### config.mk
export PLATFORM = asap7
export DESIGN_NAME = ram_sp_ctrl
export DESIGN_NICKNAME = d
export VERILOG_FILES = /design/src/rtl/ram_sp_ctrl.sv
export SDC_FILE = /design/constraint.sdc
export NUM_CORES = 2
export LEC_CHECK = 0
export BUFFER_PORTS_ARGS = -buffer_cell BUFx2_ASAP7_75t_R
export CORE_ASPECT_RATIO = 0.9
export CORE_MARGIN = 1
export CORE_UTILIZATION = 60
export CORNER = TC
export CTS_BUF_LIST = BUFx8_ASAP7_75t_R
export DETAILED_ROUTE_END_ITERATION = 10
export PLACE_DENSITY_LB_ADDON = 0.3
export REMOVE_ABC_BUFFERS = 1
export SYNTH_ARGS = -nofsm -noshare
export SYNTH_HDL_FRONTEND = slang
export SYNTH_SLANG_ARGS = --single-unit
export TNS_END_PERCENT = 1
### constraint.sdc
# times in ps, capacitances in fF
create_clock -name clk -period 404 [get_ports clk]
set_input_delay 60.6 -clock clk [delete_from_list [all_inputs] [get_ports clk]]
set_output_delay 60.6 -clock clk [all_outputs]
set_load 0.5 [all_outputs]
### src/rtl/ram_sp_ctrl.sv
// Single-port synchronous RAM with valid/ready requests, byte enables and a zero-fill clear engine.
// Optional macro RAM_SP_CTRL_OUT_REG_EN adds a second read output register (read latency 2).
module ram_sp_ctrl #(
    parameter int              DATA_W   = 8,
    parameter int              ADDR_W   = 8,
    parameter logic [DATA_W-1:0] INIT_VAL = '0
) (
    input  logic              clk,
    input  logic              rst_n,
    input  logic              clr,
    input  logic              req_valid,
    output logic              req_ready,
    input  logic              req_we,
    input  logic [ADDR_W-1:0] req_addr,
    input  logic [DATA_W-1:0] req_wdata,
    input  logic [DATA_W/8-1:0] req_be,
    output logic              rsp_valid,
    output logic [DATA_W-1:0] rsp_rdata,
    output logic              init_done
);
    localparam int DEPTH = 2 ** ADDR_W;
    localparam int NB    = DATA_W / 8;

    typedef enum logic {ST_INIT, ST_RUN} state_t;

    state_t              state_reg;
    logic [ADDR_W-1:0]   cnt_reg;
    logic                init_done_reg;
    logic [DATA_W-1:0]   mem [DEPTH];

    logic                acc;
    logic                wr_fire;
    logic                rd_fire;
    logic                in_init;
    logic [NB-1:0]       mem_be;
    logic [ADDR_W-1:0]   mem_addr;
    logic [DATA_W-1:0]   mem_wdata;

    assign in_init   = (state_reg == ST_INIT);
    assign req_ready = (state_reg == ST_RUN) && !clr;
    assign acc       = req_valid && req_ready;
    assign wr_fire   = acc && req_we;
    assign rd_fire   = acc && !req_we;
    assign init_done = init_done_reg;

    // The clear engine owns the single write port for the whole INIT pass.
    assign mem_addr  = in_init ? cnt_reg  : req_addr;
    assign mem_wdata = in_init ? INIT_VAL : req_wdata;

    generate
        for (genvar gi = 0; gi < NB; gi++) begin : g_be
            assign mem_be[gi] = in_init || (wr_fire && req_be[gi]);
        end
    endgenerate

    always_ff @(posedge clk) begin
        for (int b = 0; b < NB; b++) begin
            if (mem_be[b]) begin
                mem[mem_addr][8*b +: 8] <= mem_wdata[8*b +: 8];
            end
        end
    end

    always_ff @(posedge clk or negedge rst_n) begin
        if (!rst_n) begin
            state_reg     <= ST_INIT;
            cnt_reg       <= '0;
            init_done_reg <= 1'b0;
        end else begin
            case (state_reg)
                ST_INIT: begin
                    cnt_reg <= cnt_reg + 1'b1;
                    if (cnt_reg == {ADDR_W{1'b1}}) begin
                        state_reg     <= ST_RUN;
                        init_done_reg <= 1'b1;
                    end
                end
                default: begin
                    if (clr) begin
                        state_reg     <= ST_INIT;
                        cnt_reg       <= '0;
                        init_done_reg <= 1'b0;
                    end
                end
            endcase
        end
    end

    logic              rd_valid_reg;
    logic [DATA_W-1:0] rd_data_reg;

    // Read data holds its value between reads so rsp_rdata stays stable.
    always_ff @(posedge clk or negedge rst_n) begin
        if (!rst_n) begin
            rd_valid_reg <= 1'b0;
            rd_data_reg  <= '0;
        end else begin
            rd_valid_reg <= rd_fire;
            if (rd_fire) begin
                rd_data_reg <= mem[req_addr];
            end
        end
    end

`ifdef RAM_SP_CTRL_OUT_REG_EN
    logic              out_valid_reg;
    logic [DATA_W-1:0] out_data_reg;

    always_ff @(posedge clk or negedge rst_n) begin
        if (!rst_n) begin
            out_valid_reg <= 1'b0;
            out_data_reg  <= '0;
        end else begin
            out_valid_reg <= rd_valid_reg;
            if (rd_valid_reg) begin
                out_data_reg <= rd_data_reg;
            end
        end
    end

    assign rsp_valid = out_valid_reg;
    assign rsp_rdata = out_data_reg;
`else
    assign rsp_valid = rd_valid_reg;
    assign rsp_rdata = rd_data_reg;
`endif

endmodule

### asap7_excerpts/config.mk
# Some lines of asap7/config.mk
# A value set with ?= is a default, which the design's own settings replace.
export DONT_USE_CELLS          = *x1p*_ASAP7* *xp*_ASAP7*
export DONT_USE_CELLS          += SDF* ICG*
export PLACE_DENSITY ?= 0.60
export MIN_ROUTING_LAYER       ?= M2
export MIN_CLK_ROUTING_LAYER   ?= M4
export MAX_ROUTING_LAYER       ?= M7
### asap7_excerpts/tech.lef
# Some lines of asap7/lef/asap7_tech_1x_201209.lef
LAYER M1
  TYPE ROUTING ;
  DIRECTION VERTICAL ;
  PITCH 0.036 ;
  WIDTH 0.018 ;
END M1
LAYER M2
  TYPE ROUTING ;
  DIRECTION HORIZONTAL ;
  WIDTH 0.018 ;
  PITCH 0.045 0.036 ;
END M2
LAYER M3
  TYPE ROUTING ;
  DIRECTION VERTICAL ;
  PITCH 0.036 ;
  WIDTH 0.018 ;
END M3
LAYER M4
  TYPE ROUTING ;
  DIRECTION HORIZONTAL ;
  PITCH 0.048 ;
  WIDTH 0.024 ;
END M4
LAYER M5
  TYPE ROUTING ;
  DIRECTION VERTICAL ;
  PITCH 0.048 ;
  WIDTH 0.024 ;
END M5
LAYER M6
  TYPE ROUTING ;
  DIRECTION HORIZONTAL ;
  PITCH 0.064 ;
  WIDTH 0.032 ;
END M6
LAYER M7
  TYPE ROUTING ;
  DIRECTION VERTICAL ;
  PITCH 0.064 ;
  WIDTH 0.032 ;
  TYPE ROUTING ;
  DIRECTION VERTICAL ;
END M7
# Some lines of asap7/lef/asap7sc7p5t_28_R_1x_220121a.lef
SITE asap7sc7p5t
  CLASS CORE ;
  SIZE 0.054 BY 0.270 ;
END asap7sc7p5t
### asap7_excerpts/setRC.tcl
# Some lines of asap7/setRC.tcl
# kohm/um and fF/um, for estimates until the routed wires are extracted.
set_layer_rc -layer M2 -resistance 4.62311E-02 -capacitance 1.84542E-01
set_layer_rc -layer M3 -resistance 3.63251E-02 -capacitance 1.53955E-01
set_layer_rc -layer M4 -resistance 2.03083E-02 -capacitance 1.89434E-01
set_layer_rc -layer M5 -resistance 1.93005E-02 -capacitance 1.71593E-01
set_layer_rc -layer M6 -resistance 1.18619E-02 -capacitance 1.76146E-01
set_layer_rc -layer M7 -resistance 1.25311E-02 -capacitance 1.47030E-01
set_wire_rc -signal -resistance 3.23151E-02 -capacitance 1.73323E-01
set_wire_rc -clock -resistance 5.13971E-02 -capacitance 1.44549E-01
### asap7_excerpts/cells.lib
/* Excerpt of the cell library that the flow read, with its values unchanged. Cells: for some kinds
   of gate, the type with the most total area after synthesis. Some cells of the worst setup path
   after layout are included. Delay tables are given for some arcs of that path, cut to the rows and
   columns near its slews and loads. Of an arc's conditions, only those that set its delay on the
   path are kept. Further tables are examples, with their first few index points only. Units and
   nominal conditions, the same in each file, are given once. Other cells, attributes and tables are
   omitted. */
/* asap7/lib/NLDM/asap7sc7p5t_AO_RVT_TT_nldm_211120.lib.gz */
library (asap7sc7p5t_AO_RVT_TT_nldm_211120) {
  delay_model : table_lookup;
  capacitive_load_unit (1,ff);
  leakage_power_unit : "1pW";
  time_unit : "1ps";
  voltage_unit : "1V";
  nom_temperature : 25;
  nom_voltage : 0.7;
  operating_conditions (PVT_0P7V_25C) {
    process : 1;
    temperature : 25;
    voltage : 0.7;
  }
  lu_table_template (delay_template_7x7_x1) {
    variable_1 : input_net_transition;
    variable_2 : total_output_net_capacitance;
  }
  cell (AO21x1_ASAP7_75t_R) {
    area : 0.08748;
    leakage_power () {
      value : 121.333;
    }
    pin (Y) {
      direction : output;
      function : "(A1 * A2) + (B)";
      timing () {
        related_pin : "B";
        timing_sense : positive_unate;
        timing_type : combinational;
        when : "(!A1 * A2)";
        cell_fall (delay_template_7x7_x1) {
          index_1 ("20, 40, 80");
          index_2 ("0.72, 1.44");
          values ( \
            "24.6174, 27.6486", \
            "28.9417, 32.0751", \
            "35.149, 38.4277" \
          );
        }
      }
    }
    pin (A1) {
      direction : input;
      capacitance : 0.556025;
      rise_capacitance : 0.556025;
      fall_capacitance : 0.547479;
    }
    pin (A2) {
      direction : input;
      capacitance : 0.57002;
      rise_capacitance : 0.57002;
      fall_capacitance : 0.56961;
    }
    pin (B) {
      direction : input;
      capacitance : 0.570737;
      rise_capacitance : 0.56451;
      fall_capacitance : 0.570737;
    }
  }
}
/* asap7/lib/NLDM/asap7sc7p5t_INVBUF_RVT_TT_nldm_220122.lib.gz */
library (asap7sc7p5t_INVBUF_RVT_TT_nldm_211120) {
  lu_table_template (delay_template_7x7_x1) {
    variable_1 : input_net_transition;
    variable_2 : total_output_net_capacitance;
  }
  cell (BUFx3_ASAP7_75t_R) {
    area : 0.08748;
    pin (Y) {
      direction : output;
      function : "A";
      timing () {
        related_pin : "A";
        timing_sense : positive_unate;
        timing_type : combinational;
        cell_fall (delay_template_7x7_x1) {
          index_1 ("10, 20, 40, 80");
          index_2 ("11.52, 23.04");
          values ( \
            "30.9962, 43.6936", \
            "34.4761, 47.1618", \
            "41.1153, 53.6814", \
            "50.3196, 63.009" \
          );
        }
      }
    }
    pin (A) {
      direction : input;
      capacitance : 0.62959;
      rise_capacitance : 0.62959;
      fall_capacitance : 0.629566;
    }
  }
}
/* asap7/lib/NLDM/asap7sc7p5t_OA_RVT_TT_nldm_211120.lib.gz */
library (asap7sc7p5t_OA_RVT_TT_nldm_211120) {
  cell (OA211x2_ASAP7_75t_R) {
    area : 0.11664;
    leakage_power () {
      value : 158.446;
    }
    pin (Y) {
      direction : output;
      function : "(A1 * B * C) + (A2 * B * C)";
    }
    pin (A1) {
      direction : input;
      capacitance : 0.488092;
      rise_capacitance : 0.483123;
      fall_capacitance : 0.488092;
    }
    pin (A2) {
      direction : input;
      capacitance : 0.516908;
      rise_capacitance : 0.516651;
      fall_capacitance : 0.516908;
    }
    pin (B) {
      direction : input;
      capacitance : 0.393812;
      rise_capacitance : 0.393812;
      fall_capacitance : 0.387549;
    }
    pin (C) {
      direction : input;
      capacitance : 0.404454;
      rise_capacitance : 0.404454;
      fall_capacitance : 0.395856;
    }
  }
}
/* asap7/lib/NLDM/asap7sc7p5t_SEQ_RVT_TT_nldm_220123.lib */
library (asap7sc7p5t_SEQ_RVT_TT_nldm_220123) {
  lu_table_template (delay_template_7x7) {
    variable_1 : input_net_transition;
    variable_2 : total_output_net_capacitance;
  }
  power_lut_template (passive_power_template_7x1) {
    variable_1 : input_transition_time;
  }
  cell (DFFASRHQNx1_ASAP7_75t_R) {
    area : 0.37908;
    pin (QN) {
      direction : output;
      function : "IQN";
      timing () {
        related_pin : "CLK";
        timing_sense : non_unate;
        timing_type : rising_edge;
        cell_fall (delay_template_7x7) {
          index_1 ("5, 10, 20, 40");
          index_2 ("1.44, 2.88, 5.76");
          values ( \
            "58.133, 67.2161, 80.6453", \
            "59.8579, 68.9454, 82.3745", \
            "63.2169, 72.3062, 85.7377", \
            "68.8819, 77.9739, 91.4094" \
          );
        }
      }
    }
    pin (CLK) {
      direction : input;
      capacitance : 0.462899;
      rise_capacitance : 0.462899;
      fall_capacitance : 0.461096;
    }
    pin (D) {
      direction : input;
      capacitance : 0.561679;
      rise_capacitance : 0.561679;
      fall_capacitance : 0.558755;
    }
    pin (RESETN) {
      direction : input;
      capacitance : 0.73979;
      rise_capacitance : 0.73979;
      fall_capacitance : 0.737324;
    }
    pin (SETN) {
      direction : input;
      capacitance : 1.07945;
      rise_capacitance : 1.07724;
      fall_capacitance : 1.07945;
    }
    ff (IQN,IQNN) {
      clear : "!SETN";
      clocked_on : "CLK";
      next_state : "!D";
      preset : "!RESETN";
    }
  }
  cell (DFFHQNx1_ASAP7_75t_R) {
    area : 0.2916;
    leakage_power () {
      value : 229.737;
    }
    pin (QN) {
      direction : output;
      function : "IQN";
    }
    pin (CLK) {
      direction : input;
      capacitance : 0.474736;
      rise_capacitance : 0.474467;
      fall_capacitance : 0.474736;
      internal_power () {
        when : "(!D * !QN)";
        fall_power (passive_power_template_7x1) {
          index_1 ("5, 10");
          values ( \
            "0.573837, 0.570405" \
          );
        }
      }
    }
    pin (D) {
      direction : input;
      capacitance : 0.558822;
      rise_capacitance : 0.558822;
      fall_capacitance : 0.555706;
    }
    ff (IQN,IQNN) {
      clocked_on : "CLK";
      next_state : "!D";
    }
  }
}
/* asap7/lib/NLDM/asap7sc7p5t_SIMPLE_RVT_TT_nldm_211120.lib.gz */
library (asap7sc7p5t_SIMPLE_RVT_TT_nldm_211120) {
  lu_table_template (delay_template_7x7_x1) {
    variable_1 : input_net_transition;
    variable_2 : total_output_net_capacitance;
  }
  cell (AND2x2_ASAP7_75t_R) {
    area : 0.08748;
    pin (Y) {
      direction : output;
      function : "(A * B)";
      timing () {
        related_pin : "B";
        timing_sense : positive_unate;
        timing_type : combinational;
        cell_rise (delay_template_7x7_x1) {
          index_1 ("20, 40, 80, 160");
          index_2 ("11.52, 23.04");
          values ( \
            "45.7099, 68.6626", \
            "50.9233, 73.883", \
            "57.8838, 80.9535", \
            "66.9493, 90.0904" \
          );
        }
      }
    }
    pin (A) {
      direction : input;
      capacitance : 0.483326;
      rise_capacitance : 0.483326;
      fall_capacitance : 0.470103;
    }
    pin (B) {
      direction : input;
      capacitance : 0.526322;
      rise_capacitance : 0.526025;
      fall_capacitance : 0.526322;
    }
  }
  cell (NAND2x1_ASAP7_75t_R) {
    area : 0.08748;
    leakage_power () {
      value : 91.2355;
    }
    pin (Y) {
      direction : output;
      function : "(!A) + (!B)";
      timing () {
        related_pin : "B";
        timing_sense : negative_unate;
        timing_type : combinational;
        cell_fall (delay_template_7x7_x1) {
          index_1 ("10, 20, 40");
          index_2 ("2.88, 5.76");
          values ( \
            "14.4145, 22.6994", \
            "17.7457, 25.9856", \
            "23.1671, 32.7547" \
          );
        }
      }
    }
    pin (A) {
      direction : input;
      capacitance : 0.990183;
      rise_capacitance : 0.990183;
      fall_capacitance : 0.953971;
    }
    pin (B) {
      direction : input;
      capacitance : 0.990331;
      rise_capacitance : 0.988843;
      fall_capacitance : 0.990331;
    }
  }
  cell (NOR2x1_ASAP7_75t_R) {
    area : 0.08748;
    leakage_power () {
      value : 82.0628;
    }
    pin (Y) {
      direction : output;
      function : "(!A * !B)";
      timing () {
        related_pin : "B";
        timing_sense : negative_unate;
        timing_type : combinational;
        cell_rise (delay_template_7x7_x1) {
          index_1 ("20, 40");
          index_2 ("2.88, 5.76");
          values ( \
            "21.623, 32.8967", \
            "27.8606, 39.4473" \
          );
        }
      }
    }
    pin (A) {
      direction : input;
      capacitance : 1.00136;
      rise_capacitance : 0.963743;
      fall_capacitance : 1.00136;
    }
    pin (B) {
      direction : input;
      capacitance : 1.01718;
      rise_capacitance : 1.01718;
      fall_capacitance : 1.01471;
    }
  }
}
The excerpt's cells in the synthesized netlist
{"lib_cell": "DFFHQNx1", "count": 2048, "area_um2": 597.197}
{"lib_cell": "AO21x1", "count": 2208, "area_um2": 193.156}
{"lib_cell": "NOR2x1", "count": 1883, "area_um2": 164.725}
{"lib_cell": "OA211x2", "count": 587, "area_um2": 68.468}
{"lib_cell": "NAND2x1", "count": 745, "area_um2": 65.173}
{"lib_cell": "AND2x2", "count": 428, "area_um2": 37.441}
{"lib_cell": "BUFx3", "count": 146, "area_um2": 12.772}
{"lib_cell": "DFFASRHQNx1", "count": 19, "area_um2": 7.203}
{"lib_cell": "other types (26)", "count": 2641, "area_um2": 248.487}
{"lib_cell": "total", "count": 10705, "area_um2": 1394.621}

Worst setup path after layout, arc by arc
With extracted wires. A load is pins plus wire; the timer also models wire resistance, so a delay can differ from the table's value at that load.
{"block": "layout_launch", "kind": "reg2reg", "launch_clock_arrival_ps": 132.5}
{"lib_cell": "DFFASRHQNx1", "arc": "CLK->QN", "edge_in_out": "rise->fall", "wire_delay_in_ps": 0.0, "input_transition_ps": 16.0, "fanout": 2, "output_load_fF": 1.99, "arc_delay_ps": 65.3, "out_arrival_ps": 197.8}
{"lib_cell": "BUFx3", "arc": "A->Y", "edge_in_out": "fall->fall", "wire_delay_in_ps": 0.1, "input_transition_ps": 32.3, "fanout": 20, "output_load_fF": 18.94, "arc_delay_ps": 42.3, "out_arrival_ps": 240.2}
{"lib_cell": "NAND2x1", "arc": "A->Y", "edge_in_out": "fall->rise", "wire_delay_in_ps": 4.5, "input_transition_ps": 54.7, "fanout": 3, "output_load_fF": 2.74, "arc_delay_ps": 35.7, "out_arrival_ps": 280.3}
{"lib_cell": "NAND2x1", "arc": "B->Y", "edge_in_out": "rise->fall", "wire_delay_in_ps": 0.1, "input_transition_ps": 39.8, "fanout": 5, "output_load_fF": 3.86, "arc_delay_ps": 26.2, "out_arrival_ps": 306.6}
{"lib_cell": "NOR2x1", "arc": "B->Y", "edge_in_out": "fall->rise", "wire_delay_in_ps": 0.4, "input_transition_ps": 34.0, "fanout": 4, "output_load_fF": 3.62, "arc_delay_ps": 28.6, "out_arrival_ps": 335.6}
{"lib_cell": "AND2x2", "arc": "B->Y", "edge_in_out": "rise->rise", "wire_delay_in_ps": 0.9, "input_transition_ps": 40.5, "fanout": 16, "output_load_fF": 16.38, "arc_delay_ps": 52.4, "out_arrival_ps": 388.9}
{"lib_cell": "AND2x2", "arc": "B->Y", "edge_in_out": "rise->rise", "wire_delay_in_ps": 14.3, "input_transition_ps": 95.1, "fanout": 16, "output_load_fF": 16.76, "arc_delay_ps": 63.7, "out_arrival_ps": 466.9}
{"lib_cell": "NOR2x1", "arc": "B->Y", "edge_in_out": "rise->fall", "wire_delay_in_ps": 12.3, "input_transition_ps": 94.2, "fanout": 1, "output_load_fF": 0.73, "arc_delay_ps": 21.4, "out_arrival_ps": 500.7}
{"lib_cell": "AO21x1", "arc": "B->Y", "edge_in_out": "fall->fall", "wire_delay_in_ps": 0.1, "input_transition_ps": 22.9, "fanout": 1, "output_load_fF": 0.65, "arc_delay_ps": 24.9, "out_arrival_ps": 525.7}
{"block": "layout_path_end", "arrival_ps": 525.7, "required_time_ps": 525.5, "setup_slack_ps": -0.2}

==> reports/results.ini <==
[logic_synthesis]
synth.avg_cell_area_um2 = 0.130
synth_area_leader_cell = DFFHQNx1
syn_inst = 10705
yosysSeqAreaShare = 0.433
yosys.area.top_type_share = 0.428
synthTopCellsByArea = DFFHQNx1 (43%), AO21x1 (14%), NOR2x1 (12%)
synthDistinctLibCells = 34
netlist_area_mm2 = 0.00139
ys_warn_count = 1
synth_seq_cells = 2067

[critical_path]
critPathCaptureType = register
cp_slowest_stage_delay_ps = 65
cp-startpoint = state_reg$_DFF_PN0_
cp-start-kind = register
rr_worst_depth = 8
crit_chain = BUFx3 -> NAND2x1 -> NAND2x1 -> NOR2x1 -> AND2x2 -> AND2x2 -> NOR2x1 -> AO21x1
r2r-end = mem[51][1]$_DFFE_PP_
critical_path_arrival_ps = 526
critPathKind = reg2reg
required_ps = 526
reg2reg_from = state_reg$_DFF_PN0_
r2r_slack_ps = -0.2
crit_slowest_cell = DFFASRHQNx1
critPathMaxFanout = 20

[layout]
nNetsFinal = 10632
stdcell_count = 11298
final_cell_mix = AO21x1 (2208), DFFHQNx1 (2048), NOR2x1 (1883)
fin_area_mm2 = 0.00147
largest_reg_flops = 2048
drive_above_1_share = 0.251
antenna_cells = 0
final_common_cell = AO21x1
fillCellCount = 11237
area_growth_pct = 5.09

[timing]
period_minus_slack_ps = 404
fin_skew_ps = 11.0
setup_slack_ps = -0.201
worst_slew_pin_slew_ps = 206
max_slew_margin = 0.355
grt_setup_unrepaired = true
finalSetupViolCount = 2
slew_viol_final = 0
fmax_mhz = 2470
period_share = 1.00
hold_viol_final = 0

[floorplan]
die-area_mm2 = 0.00252
die_w_um = 52.8
core-area_mm2 = 0.00232
ios = 33
start_util = 0.602
dieHeight_um = 47.7
num_rows = 169

[job]
cap_violations = 0

[clocking]
cts_buffer_depth = 4
numCtsBuffers = 237
htreeDepth = 4
worstSkewPairLatency_ps = 133
clkTransAtPathRegs_ps = 16
post-cts-setup-buffer-count = 0
cts-root-buf = BUFx8
cts_sinks = 2067
cts_tree = built

[run_status]
violations = negative setup slack
status = finished, violations left

[placed_design]
io_buffers = 32
place_inst = 10861
dp_hpwl_mm = 23.1
dpl-instance-area_mm2 = 0.00140
gp_congestion = 0.619

[worst_hold_path]
hp-class = in2async

[route]
drtIter0Drc = 2400
routed_wl_mm = 34.5
dr.pass1.iters = 5
routed-via-count = 97801
wl_per_cell_um = 3.06
viasPerCell = 8.66
route.detailed.drc = 0
antenna_left = 0

[power_and_ir_drop]
irDropWorstVdd_v = 0.00494
pwr_density_cell_mw_per_mm2 = 13700
p_leak_nw = 1340

[global_routing]
grt_pass1_wl_mm = 50.5
grt_max_degree = 87
grt-ovfl-total = 0
grt_use_total = 0.159
grt_pass1_vias = 85200

critical path, delay by kind of cell, from the launching register on:
kind | cells | cell delay (ps)
and+or+nand+nor | 6 | 228
DFF | 1 | 65
buffers and inverters | 1 | 42
AOI/OAI and AO/OA | 1 | 25
area by class of cell:
| class | count | area (µm²) | area share |
|---|---|---|---|
| tie cells | 19 | 0.831 | 0.000567 |
| clock buffers | 305 | 53.4 | 0.0364 |
| clock inverters | 113 | 5.67 | 0.00387 |
| flip-flops and latches | 2067 | 604 | 0.412 |
| inverters | 392 | 17.5 | 0.0120 |
| repair buffers | 620 | 71.0 | 0.0484 |
| well taps | 509 | 14.8 | 0.0101 |
| multi-input cells | 7273 | 698 | 0.476 |
worst max path at each step:
stage and end:
6_report mem[51][1]$_DFFE_PP_, 5_1_grt mem[160][7]$_DFFE_PP_, 4_1_cts mem[48][2]$_DFFE_PP_, 3_5_place_dp rsp_rdata[0]$_DFFE_PN0P_, 3_3_place_gp rsp_rdata[7]$_DFFE_PN0P_, 2_1_floorplan rsp_rdata[3]$_DFFE_PN0P_
metal layers:
layer,part of all wire,routed length (µm),GRT usage
M7,0.0012,43,0.00173
M5,0.027,927,0.0275
M2,0.35,12000,0.389
M4,0.17,5840,0.0584
M3,0.45,15700,0.307
M6,0.00072,25,0.000269
cell usage after synthesis:
master          n
OR2x2         371
AO21x1       2208
BUFx12f         2
OA221x2        28
AND2x2        428
AND4x1          1
INVx1         389
AO22x1          7
OA211x2       587
OR4x1          91
DFFASRHQNx1    19
XNOR2x2         2
AO221x1        68
AND2x4         34
NAND3x1         1
NAND2x1       745
AO33x2         52
DFFHQNx1     2048
OR3x1          41
INVx2           1
NOR2x1       1883
BUFx3         146
OA33x2         54
TIEHIx1         1
AND3x1         62
AO32x1         24
AOI211x1      197
BUFx2         794
BUFx6f         18
BUFx4f         12
OA21x2        203
INVx3           2
AOI21x1        16
OAI21x1       170
through the flow:
| stage | hold slack, ps | utilization | power, mW | setup WS (ps) | TNS, ps |
|---|---|---|---|---|---|
| after floorplan | 39.4 | - | 14.6 | -658 | -458173 |
| after global placement | 51.7 | 0.607 | 15.4 | -64.9 | -36396 |
| after detailed placement | 53.0 | 0.607 | 15.5 | -67.2 | -39685 |
| after CTS | 0.441 | 0.633 | 20.1 | 7.50 | 0 |
| after global routing | 6.88 | 0.633 | 20.6 | -10.6 | -92.4 |
| final | 13.7 | 0.633 | 20.1 | -0.201 | -0.237 |
logic make-up (layout without fill, tap and decap cells):
group	after synthesis	after routing	synth area share
other	1	19	0.0000314
and+or+nand+nor	3657	3657	0.232
AOI/OAI and AO/OA	3614	3614	0.268
buffers and inverters	1364	1430	0.0663
xor gates and xnor gates	2	2	0.000230
DFF	2067	2067	0.433
repair_timing:
action                                 CTS  global route
endpoints found under the hold margin   50             0
setup endpoints to repair               62            63
hold buffers                            19             0
resized for setup                        1             3
report_power, final:
part | switching (mW) | total (mW) | internal (mW)
sequential | 1.18 | 10.3 | 9.09
combinational | 2.17 | 5.08 | 2.92
clock | 2.17 | 4.77 | 2.59
No activity file was read; power rests on OpenSTA's default activity.
